`config.mk`:
```
export PLATFORM = ihp-sg13g2
export DESIGN_NAME = byte_stripe_tx_gen
export DESIGN_NICKNAME = d
export VERILOG_FILES = /design/src/rtl/byte_stripe_pkg.sv /design/src/rtl/stripe_row_buf.sv /design/src/rtl/byte_stripe_tx_gen.sv
export SDC_FILE = /design/constraint.sdc
export NUM_CORES = 1
export LEC_CHECK = 0
export BUFFER_PORTS_ARGS = -buffer_cell sg13g2_buf_4
export CORE_MARGIN = 22
export CORE_UTILIZATION = 40
export DETAILED_ROUTE_END_ITERATION = 8
export GPL_TIMING_DRIVEN = 1
export SKIP_LAST_GASP = 1
export SLEW_MARGIN = 10
export SYNTH_ARGS = -nofsm -noshare
export SYNTH_HDL_FRONTEND = slang
export SYNTH_SLANG_ARGS = --single-unit
export TNS_END_PERCENT = 20
```
`constraint.sdc`:
```
create_clock -name clk -period 1.3 [get_ports clk]
set_input_delay 0.26 -clock clk [delete_from_list [all_inputs] [get_ports clk]]
set_output_delay 0.26 -clock clk [all_outputs]
set_load 0.02 [all_outputs]
```
`src/rtl/byte_stripe_pkg.sv`:
```
`default_nettype none
// ============================================================================
// Module      : byte_stripe_pkg
// Description : Shared FSM encodings, pointer-width helper and default pad
//               value for the byte striper.
// Revision    : 1.0 - initial release
// ============================================================================
package byte_stripe_pkg;

  localparam logic [0:0] ST_FILL = 1'b0;
  localparam logic [0:0] ST_HOLD = 1'b1;

  localparam int unsigned DEF_PAD_VAL = 0;

  // Ceiling log2, never below 1 so a single-lane build still has a pointer.
  function automatic int unsigned stripe_clog2(input int unsigned n);
    int unsigned w;
    w = 0;
    for (int unsigned i = 0; i < 32; i++) begin
      if ((64'd1 << i) < 64'(n)) w = i + 1;
    end
    return (w == 0) ? 1 : w;
  endfunction

endpackage
`default_nettype wire

```
`src/rtl/stripe_row_buf.sv`:
```
`default_nettype none
// ============================================================================
// Module      : stripe_row_buf
// Description : Row assembly buffer: lane pointer, lane words and lane valid
//               bits, with padding of unused lanes when a row completes.
// Revision    : 1.0 - initial release
// ============================================================================
module stripe_row_buf
  import byte_stripe_pkg::*;
#(
  parameter int unsigned       DATA_W  = 8,
  parameter int unsigned       LANES   = 4,
  parameter logic [DATA_W-1:0] PAD_VAL = DATA_W'(DEF_PAD_VAL)
) (
  input  logic                    clk,
  input  logic                    reset,
  input  logic                    wr_en_i,
  input  logic [DATA_W-1:0]       data_i,
  input  logic                    last_i,
  input  logic                    clr_i,
  output logic                    complete_o,
  output logic [LANES*DATA_W-1:0] row_next_o,
  output logic [LANES-1:0]        lane_valid_next_o,
  output logic [LANES*DATA_W-1:0] row_o,
  output logic [LANES-1:0]        lane_valid_o
);

  localparam int unsigned      PTR_W    = stripe_clog2(LANES);
  localparam logic [PTR_W-1:0] LAST_PTR = PTR_W'(LANES - 1);

  logic [PTR_W-1:0]        ptr_q, ptr_d;
  logic [LANES*DATA_W-1:0] row_q, row_d;
  logic [LANES-1:0]        lv_q, lv_d;
  logic                    w_complete;

  assign w_complete = wr_en_i && (last_i || (ptr_q == LAST_PTR));

  // Row as it will look after this write, padded above the pointer on completion.
  for (genvar i = 0; i < LANES; i++) begin : g_lane
    localparam logic [PTR_W-1:0] IDX = PTR_W'(i);
    logic w_wr, w_pad;
    assign w_wr  = wr_en_i && (ptr_q == IDX);
    assign w_pad = w_complete && (IDX > ptr_q);
    assign row_next_o[i*DATA_W +: DATA_W] = w_wr  ? data_i :
                                            w_pad ? PAD_VAL :
                                                    row_q[i*DATA_W +: DATA_W];
    assign lane_valid_next_o[i] = w_wr ? 1'b1 : (w_pad ? 1'b0 : lv_q[i]);
  end

  always_comb begin
    ptr_d = ptr_q;
    row_d = row_q;
    lv_d  = lv_q;
    if (clr_i) begin
      ptr_d = '0;
      row_d = '0;
      lv_d  = '0;
    end else if (wr_en_i) begin
      ptr_d = w_complete ? '0 : ptr_q + PTR_W'(1);
      row_d = row_next_o;
      lv_d  = lane_valid_next_o;
    end
  end

  always_ff @(posedge clk or negedge reset) begin
    if (!reset) begin
      ptr_q <= '0;
      row_q <= '0;
      lv_q  <= '0;
    end else begin
      ptr_q <= ptr_d;
      row_q <= row_d;
      lv_q  <= lv_d;
    end
  end

  assign complete_o   = w_complete;
  assign row_o        = row_q;
  assign lane_valid_o = lv_q;

endmodule
`default_nettype wire

```
`src/rtl/byte_stripe_tx_gen.sv`:
```
`default_nettype none
// ============================================================================
// Module      : byte_stripe_tx_gen
// Description : Transmit byte striper: round-robin row assembly, flush with
//               padding on in_last, output register with backpressure.
// Revision    : 1.0 - initial release
// ============================================================================
module byte_stripe_tx_gen
  import byte_stripe_pkg::*;
#(
  parameter int unsigned       DATA_W  = 8,
  parameter int unsigned       LANES   = 4,
  parameter logic [DATA_W-1:0] PAD_VAL = DATA_W'(DEF_PAD_VAL)
) (
  input  logic                    clk,
  input  logic                    reset,
  input  logic                    in_valid,
  input  logic [DATA_W-1:0]       in_data,
  input  logic                    in_last,
  output logic                    in_ready,
  output logic                    out_valid,
  input  logic                    out_ready,
  output logic [LANES*DATA_W-1:0] out_data,
  output logic [LANES-1:0]        out_lane_valid,
  output logic [15:0]             rows_sent
);

  logic [0:0]              state_q, state_d;
  logic                    out_valid_q, out_valid_d;
  logic [LANES*DATA_W-1:0] out_data_q, out_data_d;
  logic [LANES-1:0]        out_lv_q, out_lv_d;
  logic [15:0]             rows_q, rows_d;

  logic                    w_accept, w_consume, w_free, w_complete;
  logic                    w_load_new, w_load_held, w_clr;
  logic [LANES*DATA_W-1:0] w_row_next, w_row_held;
  logic [LANES-1:0]        w_lv_next, w_lv_held;

  assign w_accept    = in_valid && in_ready;
  assign w_consume   = out_valid_q && out_ready;
  assign w_free      = !out_valid_q || out_ready;
  assign w_load_new  = (state_q == ST_FILL) && w_complete && w_free;
  assign w_load_held = (state_q == ST_HOLD) && w_consume;
  // A row that went straight to the output, or left the buffer, frees the buffer.
  assign w_clr       = w_load_new || w_load_held;

  stripe_row_buf #(
    .DATA_W  (DATA_W),
    .LANES   (LANES),
    .PAD_VAL (PAD_VAL)
  ) u_row_buf (
    .clk               (clk),
    .reset             (reset),
    .wr_en_i           (w_accept),
    .data_i            (in_data),
    .last_i            (in_last),
    .clr_i             (w_clr),
    .complete_o        (w_complete),
    .row_next_o        (w_row_next),
    .lane_valid_next_o (w_lv_next),
    .row_o             (w_row_held),
    .lane_valid_o      (w_lv_held)
  );

  always_ff @(posedge clk or negedge reset) begin
    if (!reset) state_q <= ST_FILL;
    else        state_q <= state_d;
  end

  always_comb begin
    state_d = state_q;
    case (state_q)
      ST_FILL: if (w_complete && !w_free) state_d = ST_HOLD;
      ST_HOLD: if (w_consume)             state_d = ST_FILL;
      default:                            state_d = ST_FILL;
    endcase
  end

  always_comb begin
    in_ready = (state_q == ST_FILL);
  end

  always_comb begin
    out_valid_d = out_valid_q;
    out_data_d  = out_data_q;
    out_lv_d    = out_lv_q;
    if (w_load_new) begin
      out_valid_d = 1'b1;
      out_data_d  = w_row_next;
      out_lv_d    = w_lv_next;
    end else if (w_load_held) begin
      out_valid_d = 1'b1;
      out_data_d  = w_row_held;
      out_lv_d    = w_lv_held;
    end else if (w_consume) begin
      out_valid_d = 1'b0;
    end
    rows_d = (w_consume && (rows_q != 16'hFFFF)) ? rows_q + 16'd1 : rows_q;
  end

  always_ff @(posedge clk or negedge reset) begin
    if (!reset) begin
      out_valid_q <= 1'b0;
      out_data_q  <= '0;
      out_lv_q    <= '0;
      rows_q      <= '0;
    end else begin
      out_valid_q <= out_valid_d;
      out_data_q  <= out_data_d;
      out_lv_q    <= out_lv_d;
      rows_q      <= rows_d;
    end
  end

  assign out_valid      = out_valid_q;
  assign out_data       = out_data_q;
  assign out_lane_valid = out_lv_q;
  assign rows_sent      = rows_q;

endmodule
`default_nettype wire

```
Word-level counts from Yosys, hierarchy flattened
Cells that the tools add are included.

cells by class
  add/sub/neg operators = 2
  $mul = 0
  div/mod/pow operators = 0
  $lt $le $gt $ge = 3
  eq/ne operators = 4
  shift-type cells = 0
  multiplexer cells = 31
  bitwise gates (word level) = 1
  reduce and logical (&&, ||, !) cells = 24

operators with widths
  operator                                                       count
  two-way mux 32 bit                                             4
  two-way mux 8 bit                                              7
  adder 16 x 1 -> 16 bit (second input constant)                 1
  two-way mux 4 bit                                              4
  inequality test 16 bit (second input constant)                 1
  logical AND 1 bit                                              15
  two-way mux 1 bit                                              12
  two-way mux 2 bit                                              3
  equality test 2 bit (second input constant)                    2
  greater-than comparator 2 bit (first input constant)           2
  nonzero test 2 bit                                             2
  logical OR 1 bit                                               3
  nonzero test 3 bit                                             1
  adder 2 x 1 -> 2 bit (second input constant)                   1
  equality test 2 x 1 -> 1 bit (second input constant)           1
  greater-than comparator 1 x 2 -> 1 bit (first input constant)  1
  logical NOT 1 bit                                              2
  logical NOT 2 bit                                              1
  one-hot mux 1 bit (2 select lines)                             1
  NOT 1 bit                                                      1

word-level totals
  register bits after elaboration = 92
  latch bits = 0
  RAM bits = 0
  bits in read-only memories = 0
  input port bits = 13
  output and inout bits = 54
  memories = 0

Depth between registers and ports, before layout
Gate-level depths: netlist (run 1).

  depth in word-level cells = 8
  mapped depth = 8
  gate-level depth less buffers = 4

Modules after synthesis
A second synthesis (run 1) with hierarchy kept.

second synthesis, totals
  cells, all modules = 452
  area total of the unflattened synthesis = 8655.9 um^2

modules (own cells, without submodules)
  module              instances  cells each  area each (um^2)  sequential area each (um^2)
  byte_stripe_tx_gen  1          208         4833.6            2645.4
  stripe_row_buf      1          244         3822.3            1861.6

Worst setup path after synthesis (run 1)
No wires, ideal clock.

  kind = register to register
  start = register out_valid_q, in the netlist out_valid
  end = register out_lv_q[1], in the netlist out_lane_valid[1]
  library setup time = 127 ps
  arrival = 988 ps
  required time = 1173 ps
  path slack = 185 ps
  stages on the path, launching flop included = 8
  path buffers = 3
  cells stage by stage = dfrbpq_1 > buf_8 > nor2b_1 > buf_4 > nor4_2 > buf_8 > a21oi_1 > o21ai_1

on the way
  cells in the longest elaborated chain, start to end = 4

RTL lines
  what                                                            RTL line                   RTL
  from (decl)                                                     byte_stripe_tx_gen.sv:29   logic out_valid_q, out_valid_d;
  from (signal assigned)                                          byte_stripe_tx_gen.sv:108  out_valid_q <= out_valid_d;
  logical NOT 1 bit                                               byte_stripe_tx_gen.sv:41   assign w_free = !out_valid_q || out_ready;
  logical OR 1 bit                                                byte_stripe_tx_gen.sv:41
  logical AND 1 bit                                               byte_stripe_tx_gen.sv:42   assign w_load_new = (state_q == ST_FILL) && w_complete && w_free;
  two-way mux 4 bit / nonzero test 2 bit (equally long branches)  --
  to (signal assigned)                                            byte_stripe_tx_gen.sv:110  out_lv_q <= out_lv_d;
  to (decl)                                                       byte_stripe_tx_gen.sv:31   logic [LANES-1:0] out_lv_q, out_lv_d;

Several ways; a longest one is shown, not always the timed one.
A chain may end at the register's enable or synchronous reset.

Worst setup path after layout (run 1)
  start = register u_row_buf.ptr_q[1]
  end = register out_data_q[0], in the netlist out_data[0]

on the way
  cells in the longest elaborated chain, start to end = 6

RTL lines
  what                                                             RTL line                   RTL
  from (decl)                                                      stripe_row_buf.sv:31       logic [PTR_W-1:0] ptr_q, ptr_d;
  from (signal assigned)                                           stripe_row_buf.sv:71       ptr_q <= ptr_d;
  equality test 2 bit                                              stripe_row_buf.sv:36       assign w_complete = wr_en_i && (last_i || (ptr_q == LAST_PTR));
  logical OR 1 bit                                                 stripe_row_buf.sv:36
  logical AND 1 bit                                                stripe_row_buf.sv:36
  logical AND 1 bit (2 in series)                                  byte_stripe_tx_gen.sv:42
  two-way mux 32 bit / nonzero test 2 bit (equally long branches)  --
  to (signal assigned)                                             byte_stripe_tx_gen.sv:109  out_data_q <= out_data_d;
  to (decl)                                                        byte_stripe_tx_gen.sv:30   logic [LANES*DATA_W-1:0] out_data_q, out_data_d;

Several ways; a longest one is shown, not always the timed one.

==> flow_summary.toml, run 1 <==
[detailed_routing]
route.layer.metal2.wl_mm = 9.16
wl_per_cell_um = 29.3
detailed_route_drc_error_count = 0
routed_wire_length_mm = 18.1
wire_length_on_metal4_um = 676
drt_first_pass_iters = 4
route.antenna.remaining_nets = 0
dr_total_vias = 4011
detail_route.iter0.violations = 224
topRoutingLayerUsed = "Metal4"
vias_per_cell = 6.50
metal3RoutedLength_mm = 8.21

[worst_setup_path]
criticalPathCategory = "reg2reg"
cp_top_family = "simple AND/OR/NAND/NOR gates"
timing.critical_path.required_ns = 1.47
timing.critical_path.slowest_stage_cell = "sg13g2_dfrbpq_1"
timing.critical_path.cells = "a21oi_1, nand3b_1, buf_4, buf_1, nand3_1, nand3_1"
timing.critical_path.mode_cell = "sg13g2_nand3_1"
critical_path_peak_fanout = 8
reg2reg_setup_slack_ns = 0.06
setup.worst_path.end_class = "flop"
cp-start-kind = "flop"
max_stage_delay_ns = 0.26
critical_path_arrival_ns = 1.41
critical_path.n_buffers_inverters = 2

[logic_synthesis]
postSynthAreaPerCell_um2 = 16.8
synth_seq_area_share_pct = 54.2
synth_comb_area_leader = "simple AND/OR/NAND/NOR gates"
synth_xor_area_share_pct = 0.524
yosys.cell_types.count = 32
fraction_of_the_mapped_netlist_area_in_compound_gates_pct = 14.6
mappedNetlistArea_mm2 = 0.00831
synthesis.instances = 496
yosys-mux-area-fraction_pct = 0.873
synthSimpleGateAreaFrac_pct = 21.2
postSynthNetCount = 509
ys_seq_elements = 92
warning_count_from_the_yosys_run = 1

[power_and_ir_drop]
power_per_cell_area_mw_per_mm2 = 1020
leakage_nw = 693
max-vdd-ir-drop_v = 0.0141

[status]
status = "complete, but fails checks"
failed_checks = "fanout limit"

[layout]
nNetsFinal = 628
post_route_utilization_pct = 50.8
most_common_cell_after_layout_fill_and_taps_aside = "sg13g2_dfrbpq_1"
layout-area-overhead-vs-synth_pct = 23.0
antenna-diode-count = 0
mostFrequentLayoutCells = "92 x sg13g2_dfrbpq_1, 74 x sg13g2_buf_4, 56 x sg13g2_buf_1"
drive_above_1_share_pct = 19.3
layout.cell_area.non_filler_mm2 = 0.0102
final.fill_count = 1130

[sta]
rsz0062_at_grt = "yes"
worst_clock_skew_ns = 0.0239
pins_over_their_fanout_limit = 1
slew_viol_final = 0
worst-slew-pin-transition_ns = 0.307
maximum_frequency_from_static_timing_analysis_ghz = 0.807
setup_viol = 0
setup_slack_ns = 0.0603
final_period_minus_worst_setup_slack_ns = 1.24
max_slew_headroom_at_the_worst_pin_pct = 87.8
totalNegativeSetupSlack_ns = 0
timing.final.crit_share_pct = 95.4
final_hold_viol_count = 0

[cts]
post_cts_hold_buffer_count = 0
clk_transition_reported_paths_ns = 0.03
cts_root_buf = "sg13g2_buf_8"
cts_tree = "built"
cts_htree_levels = 4
clock_latency_ns = 0.31
cts_sinks = 92
cts_made_buffers = 17
clock_path_buffers = 2

[die]
std_cell_rows = 37
chipWidth_um = 188
die_y_um = 188
placeableCoreArea_mm2 = 0.0201
tapcell_count = 0
initial_utilization_pct = 41.3
die_area_mm2 = 0.0354
boundaryPins = 67

[global_route]
grt_usage_pct = 6.92
grt_first_pass_wirelength_mm = 28.3
number_of_antenna_violations_at_the_first_check_in_global_routing = 0
grt_start_max_net_pins = 17
gr-total-overflow = 0
first_global_vias = 4154

[placement]
place_ws_ns = -0.0541
placement.io_buffers = 66
finalWeightedCongestion = 0.534
place_area_mm2 = 0.00941
detailed_place_hpwl_mm = 13.7

[job]
max_cap_violations = 0

[worst_hold_path]
hold_path_class = "in2async"
[layout make-up]
| type | instances | area, um2 | share of cell area [%] |
|---|---|---|---|
| sequential | 92 | 4510 | 44.1 |
| multi-input combinational | 330 | 3120 | 30.5 |
| clock inverter | 4 | 21.8 | 0.213 |
| timing repair buffer | 146 | 1670 | 16.3 |
| clock buffer | 17 | 749 | 7.33 |
| inverter | 28 | 152 | 1.49 |
[metrics by stage]
step | hold slack (ns) | cells | power (W)
6_report | 0.170 | 617 | 0.0104
5_1_grt | 0.140 | 617 | 0.0109
4_1_cts | 0.154 | 617 | 0.0105
3_5_place_dp | 0.285 | 596 | 0.00776
3_3_place_gp | 0.285 | 596 | 0.00769
2_1_floorplan | 0.266 | 496 | 0.00670
[routing by layer]
metal	GRT usage [%]	vias up
Metal4	0.151	0
Metal5	0	-
Metal1	-	2043
Metal3	11.1	114
Metal2	17.0	1854
[final timing paths]
| path | from | endpoint | depth (start not counted) |
|---|---|---|---|
| max | u_row_buf.ptr_q[1] | out_data[0] | 6 |
| min | reset | out_data[21] | 1 |
| max reg2reg | u_row_buf.ptr_q[1] | out_data[0] | 6 |
| min reg2reg | out_data[25] | out_data[25] | 2 |
| max in group asynchronous | reset | u_row_buf.row_o[15] | 3 |
| min in group clk | in_data[2] | u_row_buf.row_o[2] | 3 |
[timing repair]
action	in CTS	in global routing
setup buffers	0	0
setup endpoints to repair	9	16
gates cloned	0	0
gates resized for setup	1	4
[state kept, by name (all words and copies together) (netlist names)]
register                count
u_row_buf.ptr_q             2
out_valid                   1
u_row_buf.lane_valid_o      4
out_data                   32
rows_sent                  16
u_row_buf.row_o            32
state_q                     1
out_lane_valid              4
[cells by family (layout without fill, tap and decap cells)]
group | count (synthesis) | in the layout
and+or+nand+nor | 196 | 196
AOI/OAI and AO/OA | 127 | 127
DFF | 92 | 92
buffers and inverters | 74 | 195
muxes | 4 | 4
xor gates and xnor gates | 3 | 3
[cells in the mapped netlist (all sizes together)]
cell type / number / share of area (%)
a21oi: 52 / 5.7
a221oi: 1 / 0.17
a22oi: 29 / 3.8
and2: 6 / 0.66
and3: 3 / 0.46
and4: 3 / 0.52
buf: 46 / 6.8
dfrbpq: 92 / 54
inv: 28 / 1.8
mux2: 4 / 0.87
nand2: 47 / 4.1
nand2b: 8 / 0.87
nand3: 53 / 5.8
nand3b: 4 / 0.61
nand4: 8 / 1.0
nor2: 36 / 3.2
nor2b: 6 / 0.70
nor3: 8 / 0.96
nor4: 11 / 1.8
o21ai: 45 / 4.9
or2: 2 / 0.22
or3: 1 / 0.15
xnor2: 1 / 0.17
xor2: 2 / 0.35
[where the power goes]
part           internal (W)  total [W]  switching, W
logic               0.00105    0.00246       0.00141
clock network       0.00185    0.00272      0.000864
registers           0.00490    0.00526      0.000356
Power figures use the tool's default switching activity.
==> run 2: changes to the inputs <==
==> constraint.sdc (replaced) <==
create_clock -name clk -period 1.45 [get_ports clk]
set_input_delay 0.29 -clock clk [delete_from_list [all_inputs] [get_ports clk]]
set_output_delay 0.29 -clock clk [all_outputs]
set_load 0.02 [all_outputs]
==> run 2 against run 1 <==
Global-route usage is 0.082 points lower; power fell by 11%; cell area shrank 1.3%; highest routed layer unchanged; die area unchanged; hold slack gained 0.012 ns; the run still ends with fanout limit unresolved; maximum frequency fell by 1.6%; clock-buffer cell count stayed put; routed wire length fell by 1.0%.
==> flow_summary.toml, run 2 (synthesized netlist as in run 1, its figures left out) <==
[status]
status = "complete, but fails checks"
failed_checks = "fanout limit"

[die]
initial_utilization_pct = 41.3
chipWidth_um = 188
die_y_um = 188
std_cell_rows = 37
die_area_mm2 = 0.0354
placeableCoreArea_mm2 = 0.0201
tapcell_count = 0
boundaryPins = 67

[placement]
finalWeightedCongestion = 0.532
place_ws_ns = 0.114
placed_cells_incl_taps = 590
placement.io_buffers = 66
detailed_place_hpwl_mm = 13.7

[power_and_ir_drop]
leakage_nw = 692
power_per_cell_area_mw_per_mm2 = 921
max-vdd-ir-drop_v = 0.0164

[sta]
worst-slew-pin-transition_ns = 0.328
timing.final.crit_share_pct = 86.9
rsz0062_at_grt = "no"
final_hold_viol_count = 0
totalNegativeSetupSlack_ns = 0
setup_viol = 0
setup_slack_ns = 0.190
worst_clock_skew_ns = 0.0112
maximum_frequency_from_static_timing_analysis_ghz = 0.794
final_period_minus_worst_setup_slack_ns = 1.26
max_slew_headroom_at_the_worst_pin_pct = 86.9
pins_over_their_fanout_limit = 1
slew_viol_final = 0

[detailed_routing]
wire_length_on_metal4_um = 611
detail_route.iter0.violations = 189
route.antenna.remaining_nets = 0
metal3RoutedLength_mm = 8.42
vias_per_cell = 6.56
wl_per_cell_um = 29.2
drt_first_pass_iters = 4
dr_total_vias = 4010
route.layer.metal2.wl_mm = 8.83
routed_wire_length_mm = 17.9
detailed_route_drc_error_count = 0

[worst_setup_path]
timing.critical_path.slowest_stage_cell = "sg13g2_nor2b_1"
crit_cells = 5
criticalPathCategory = "reg2reg"
max_stage_delay_ns = 0.28
timing.critical_path.required_ns = 1.62
timing.critical_path.cells = "buf_1, nor2b_1, nand2_1, o21ai_1, and2_1"
cp-start-kind = "flop"
critical_path.n_buffers_inverters = 1
ff2ff_path_depth = 5
setup.worst_path.end_class = "flop"
cp_top_family = "simple AND/OR/NAND/NOR gates"
reg2reg_setup_slack_ns = 0.19
critical_path_peak_fanout = 8
critical_path_arrival_ns = 1.43

[cts]
cts_tree = "built"
post_cts_hold_buffer_count = 0
cts_htree_levels = 4
clock_latency_ns = 0.30
cts.repair.resized = 0
cts_post_setup_buffers_inserted = 0
cts_root_buf = "sg13g2_buf_8"
clk_transition_reported_paths_ns = 0.03
cts_made_buffers = 17
clock_path_buffers = 2
cts_sinks = 92

[global_route]
gr-total-overflow = 0
first_global_vias = 4126
grt_usage_pct = 6.83
number_of_antenna_violations_at_the_first_check_in_global_routing = 0
grt_start_max_net_pins = 17
grt_first_pass_wirelength_mm = 27.9

[layout]
nNetsFinal = 622
post_route_utilization_pct = 50.1
layout-area-overhead-vs-synth_pct = 21.4
mostFrequentLayoutCells = "92 x sg13g2_dfrbpq_1, 66 x sg13g2_buf_4, 57 x sg13g2_buf_1"
antenna-diode-count = 0
final_cells = 611
most_common_cell_after_layout_fill_and_taps_aside = "sg13g2_dfrbpq_1"
drive_above_1_share_pct = 17.5

[worst_hold_path]
hold_path_class = "in2async"

[job]
max_cap_violations = 0
-- run 2: metrics by stage --
step	instance area, um2	hold WS, ns	power, W
after floorplan	8310	0.266	0.00601
after global placement	9310	0.285	0.00686
after detailed placement	9310	0.284	0.00691
after CTS	10100	0.168	0.00938
after global routing	10100	0.167	0.00971
final	10100	0.182	0.00929
-- run 2: path summary, 6_finish.rpt --
kind	from	endpoint
worst max-delay path	u_row_buf.ptr_q[1]	u_row_buf.ptr_q[1]
worst min-delay path	reset	u_row_buf.row_o[21]
worst max register to register	u_row_buf.ptr_q[1]	u_row_buf.ptr_q[1]
worst min register to register	out_data[24]	out_data[24]
max in group asynchronous	reset	out_data[27]
min in group clk	in_data[2]	u_row_buf.row_o[2]
-- run 2: final cells by class --
type / count / area, um2
fill: 1179 / 10100
sequential: 92 / 4510
multi-input combinational: 330 / 3080
timing repair buffer: 140 / 1570
clock buffer: 17 / 749
inverter: 28 / 152
clock inverter: 4 / 21.8
-- run 2: per-layer routing --
layer | vias to the layer above | GRT usage, % | part of all wire, %
Metal1 | 2026 | - | -
Metal2 | 1884 | 16.2 | 49
Metal3 | 100 | 11.6 | 47
Metal4 | 0 | 0.0502 | 3.4
Metal5 | - | 0 | 0
-- run 2: power breakdown --
group,internal (W),switching (W)
clock,0.00166,0.000773
sequential,0.00440,0.000307
combinational,0.000910,0.00125
total,0.00696,0.00233
==> run 3: changes to the inputs <==
--- a/config.mk
+++ b/config.mk
@@ -7,9 +7,10 @@
 export LEC_CHECK = 0
 export BUFFER_PORTS_ARGS = -buffer_cell sg13g2_buf_4
 export CORE_MARGIN = 22
-export CORE_UTILIZATION = 40
+export CORE_UTILIZATION = 45
 export DETAILED_ROUTE_END_ITERATION = 8
 export GPL_TIMING_DRIVEN = 1
+export PLACE_DENSITY = 0.66
 export SKIP_LAST_GASP = 1
 export SLEW_MARGIN = 10
 export SYNTH_ARGS = -nofsm -noshare
==> run 3 against run 2 <==
The run still ends with fanout limit unresolved; routed wire length fell by 4.9%; first-iteration DRC count decreased by 14%; via count decreased by 3.4%; utilization grew 4.2 points; clock-buffer cell count did not move; hold slack got worse by 0.037 ns; register-to-register slack worse by 0.03 ns; critical path depth is the same; maximum frequency shrank 2.5%; power down 10%; flip-flop and latch count unchanged; largest power group unchanged.
==> flow_summary.toml, run 3 (synthesized netlist as in run 1, its figures left out) <==
[status]
status = "complete, but fails checks"
failed_checks = "fanout limit"

[worst_setup_path]
setup.worst_path.end_class = "flop"
crit_cells = 5
critical_path_arrival_ns = 1.50
reg2reg_setup_slack_ns = 0.16
critical_path.n_buffers_inverters = 1
timing.critical_path.slowest_stage_cell = "sg13g2_dfrbpq_1"
critical_path_peak_fanout = 8
cp-start-kind = "flop"
r2r-start = "out_valid"
cp_top_family = "simple AND/OR/NAND/NOR gates"
ff2ff_path_depth = 5
worst_r2r_endpoint = "out_data[11]"
timing.critical_path.required_ns = 1.66
criticalPathCategory = "reg2reg"
timing.critical_path.cells = "nor2b_1, nor3_1, nor2_2, buf_1, a22oi_1"
max_stage_delay_ns = 0.27

[sta]
pins_over_their_fanout_limit = 1
max_slew_headroom_at_the_worst_pin_pct = 81.8
final_period_minus_worst_setup_slack_ns = 1.29
final_hold_viol_count = 0
worst-slew-pin-transition_ns = 0.455
totalNegativeSetupSlack_ns = 0
timing.final.crit_share_pct = 89.1
worst_clock_skew_ns = 0.00952
setup_viol = 0
slew_viol_final = 0
maximum_frequency_from_static_timing_analysis_ghz = 0.774
rsz0062_at_grt = "no"
finalHoldWorstSlack_ns = 0.144

[die]
die_area_mm2 = 0.0324
initial_utilization_pct = 46.4
tapcell_count = 0
die_y_um = 180
std_cell_rows = 35
placeableCoreArea_mm2 = 0.0179
chipWidth_um = 180
boundaryPins = 67

[layout]
nNetsFinal = 621
layout-area-overhead-vs-synth_pct = 16.9
most_common_cell_after_layout_fill_and_taps_aside = "sg13g2_dfrbpq_1"
mostFrequentLayoutCells = "92 x sg13g2_dfrbpq_1, 68 x sg13g2_buf_4, 62 x sg13g2_buf_1"
antenna-diode-count = 0
final.fill_count = 1008
drive_above_1_share_pct = 16.6
layout.cell_area.non_filler_mm2 = 0.00971

[placement]
finalWeightedCongestion = 0.505
detailed_place_hpwl_mm = 13.1
place_area_mm2 = 0.00930
placement.io_buffers = 66

[cts]
clock_latency_ns = 0.34
cts_post_setup_buffers_inserted = 0
clock_path_buffers = 2
cts_htree_levels = 4
cts_tree = "built"
post_cts_hold_buffer_count = 0
clk_transition_reported_paths_ns = 0.03
cts_made_buffers = 17
cts_sinks = 92
cts_root_buf = "sg13g2_buf_4"
cts.repair.resized = 0

[worst_hold_path]
hold_end = "u_row_buf.row_o[2]"
worst_hold_startpoint = "in_data[2]"
min_delay_path_depth = 3
hold_path_class = "in2reg"

[detailed_routing]
routed_wire_length_mm = 17.0
metal3RoutedLength_mm = 7.85
wire_length_on_metal4_um = 153
wl_per_cell_um = 27.8
dr_total_vias = 3875
route.layer.metal2.wl_mm = 8.99
topRoutingLayerUsed = "Metal4"
route.antenna.remaining_nets = 0
detailed_route_drc_error_count = 0
detail_route.iter0.violations = 162
vias_per_cell = 6.35
drt_first_pass_iters = 4

[power_and_ir_drop]
max-vdd-ir-drop_v = 0.0122
power_per_cell_area_mw_per_mm2 = 857
leakage_nw = 565

[global_route]
grt_usage_pct = 7.32
first_global_vias = 4072
grt_first_pass_wirelength_mm = 26.8
number_of_antenna_violations_at_the_first_check_in_global_routing = 0
grt_start_max_net_pins = 17
gr-total-overflow = 0

[job]
max_cap_violations = 0
run 3: worst max-delay path by stage:
stage	from	to	slack [ns]
global placement	in_valid	u_row_buf.row_o[19]	0.06
floorplan	out_ready	out_lane_valid[1]	0.32
detailed placement	in_valid	u_row_buf.row_o[17]	0.004
finish	out_valid	out_data[11]	0.16
global route	state_q	out_data[11]	0.07
CTS	state_q	out_data[10]	0.16
run 3: per-stage QoR:
stage	util [%]	setup slack, ns	std cells	power (W)
2_1_floorplan	-	0.322	496	0.00601
3_3_place_gp	51.9	0.0619	589	0.00687
3_5_place_dp	51.9	0.00377	589	0.00690
4_1_cts	54.2	0.164	610	0.00838
5_1_grt	54.2	0.0650	610	0.00871
6_report	54.2	0.158	610	0.00832
run 3: per-layer routing:
layer   GRT usage [%]  up-vias
Metal2           17.7     1801
Metal5              0        -
Metal4              0        0
Metal1              -     2028
Metal3           12.2       46
run 3: worst reg2reg max path: cells and delay by family, from the launching register on:
family	cells	stage delay, ns
AOI/OAI and AO/OA	1	0.11
buffers and inverters	1	0.24
DFF	1	0.27
and+or+nand+nor	3	0.56
run 3: where the power goes:
group,total [W],switching (W),internal (W)
clock,0.00148,0.000638,0.000841
combinational,0.00215,0.00122,0.000924
sequential,0.00470,0.000306,0.00439
run 3: final cells by class:
type / count / area, um2 / share of cell area, %
sequential: 92 / 4510 / 46.4
clock buffer: 17 / 392 / 4.03
clock inverter: 4 / 21.8 / 0.224
inverter: 28 / 152 / 1.57
timing repair buffer: 139 / 1560 / 16.0
multi-input combinational: 330 / 3080 / 31.8
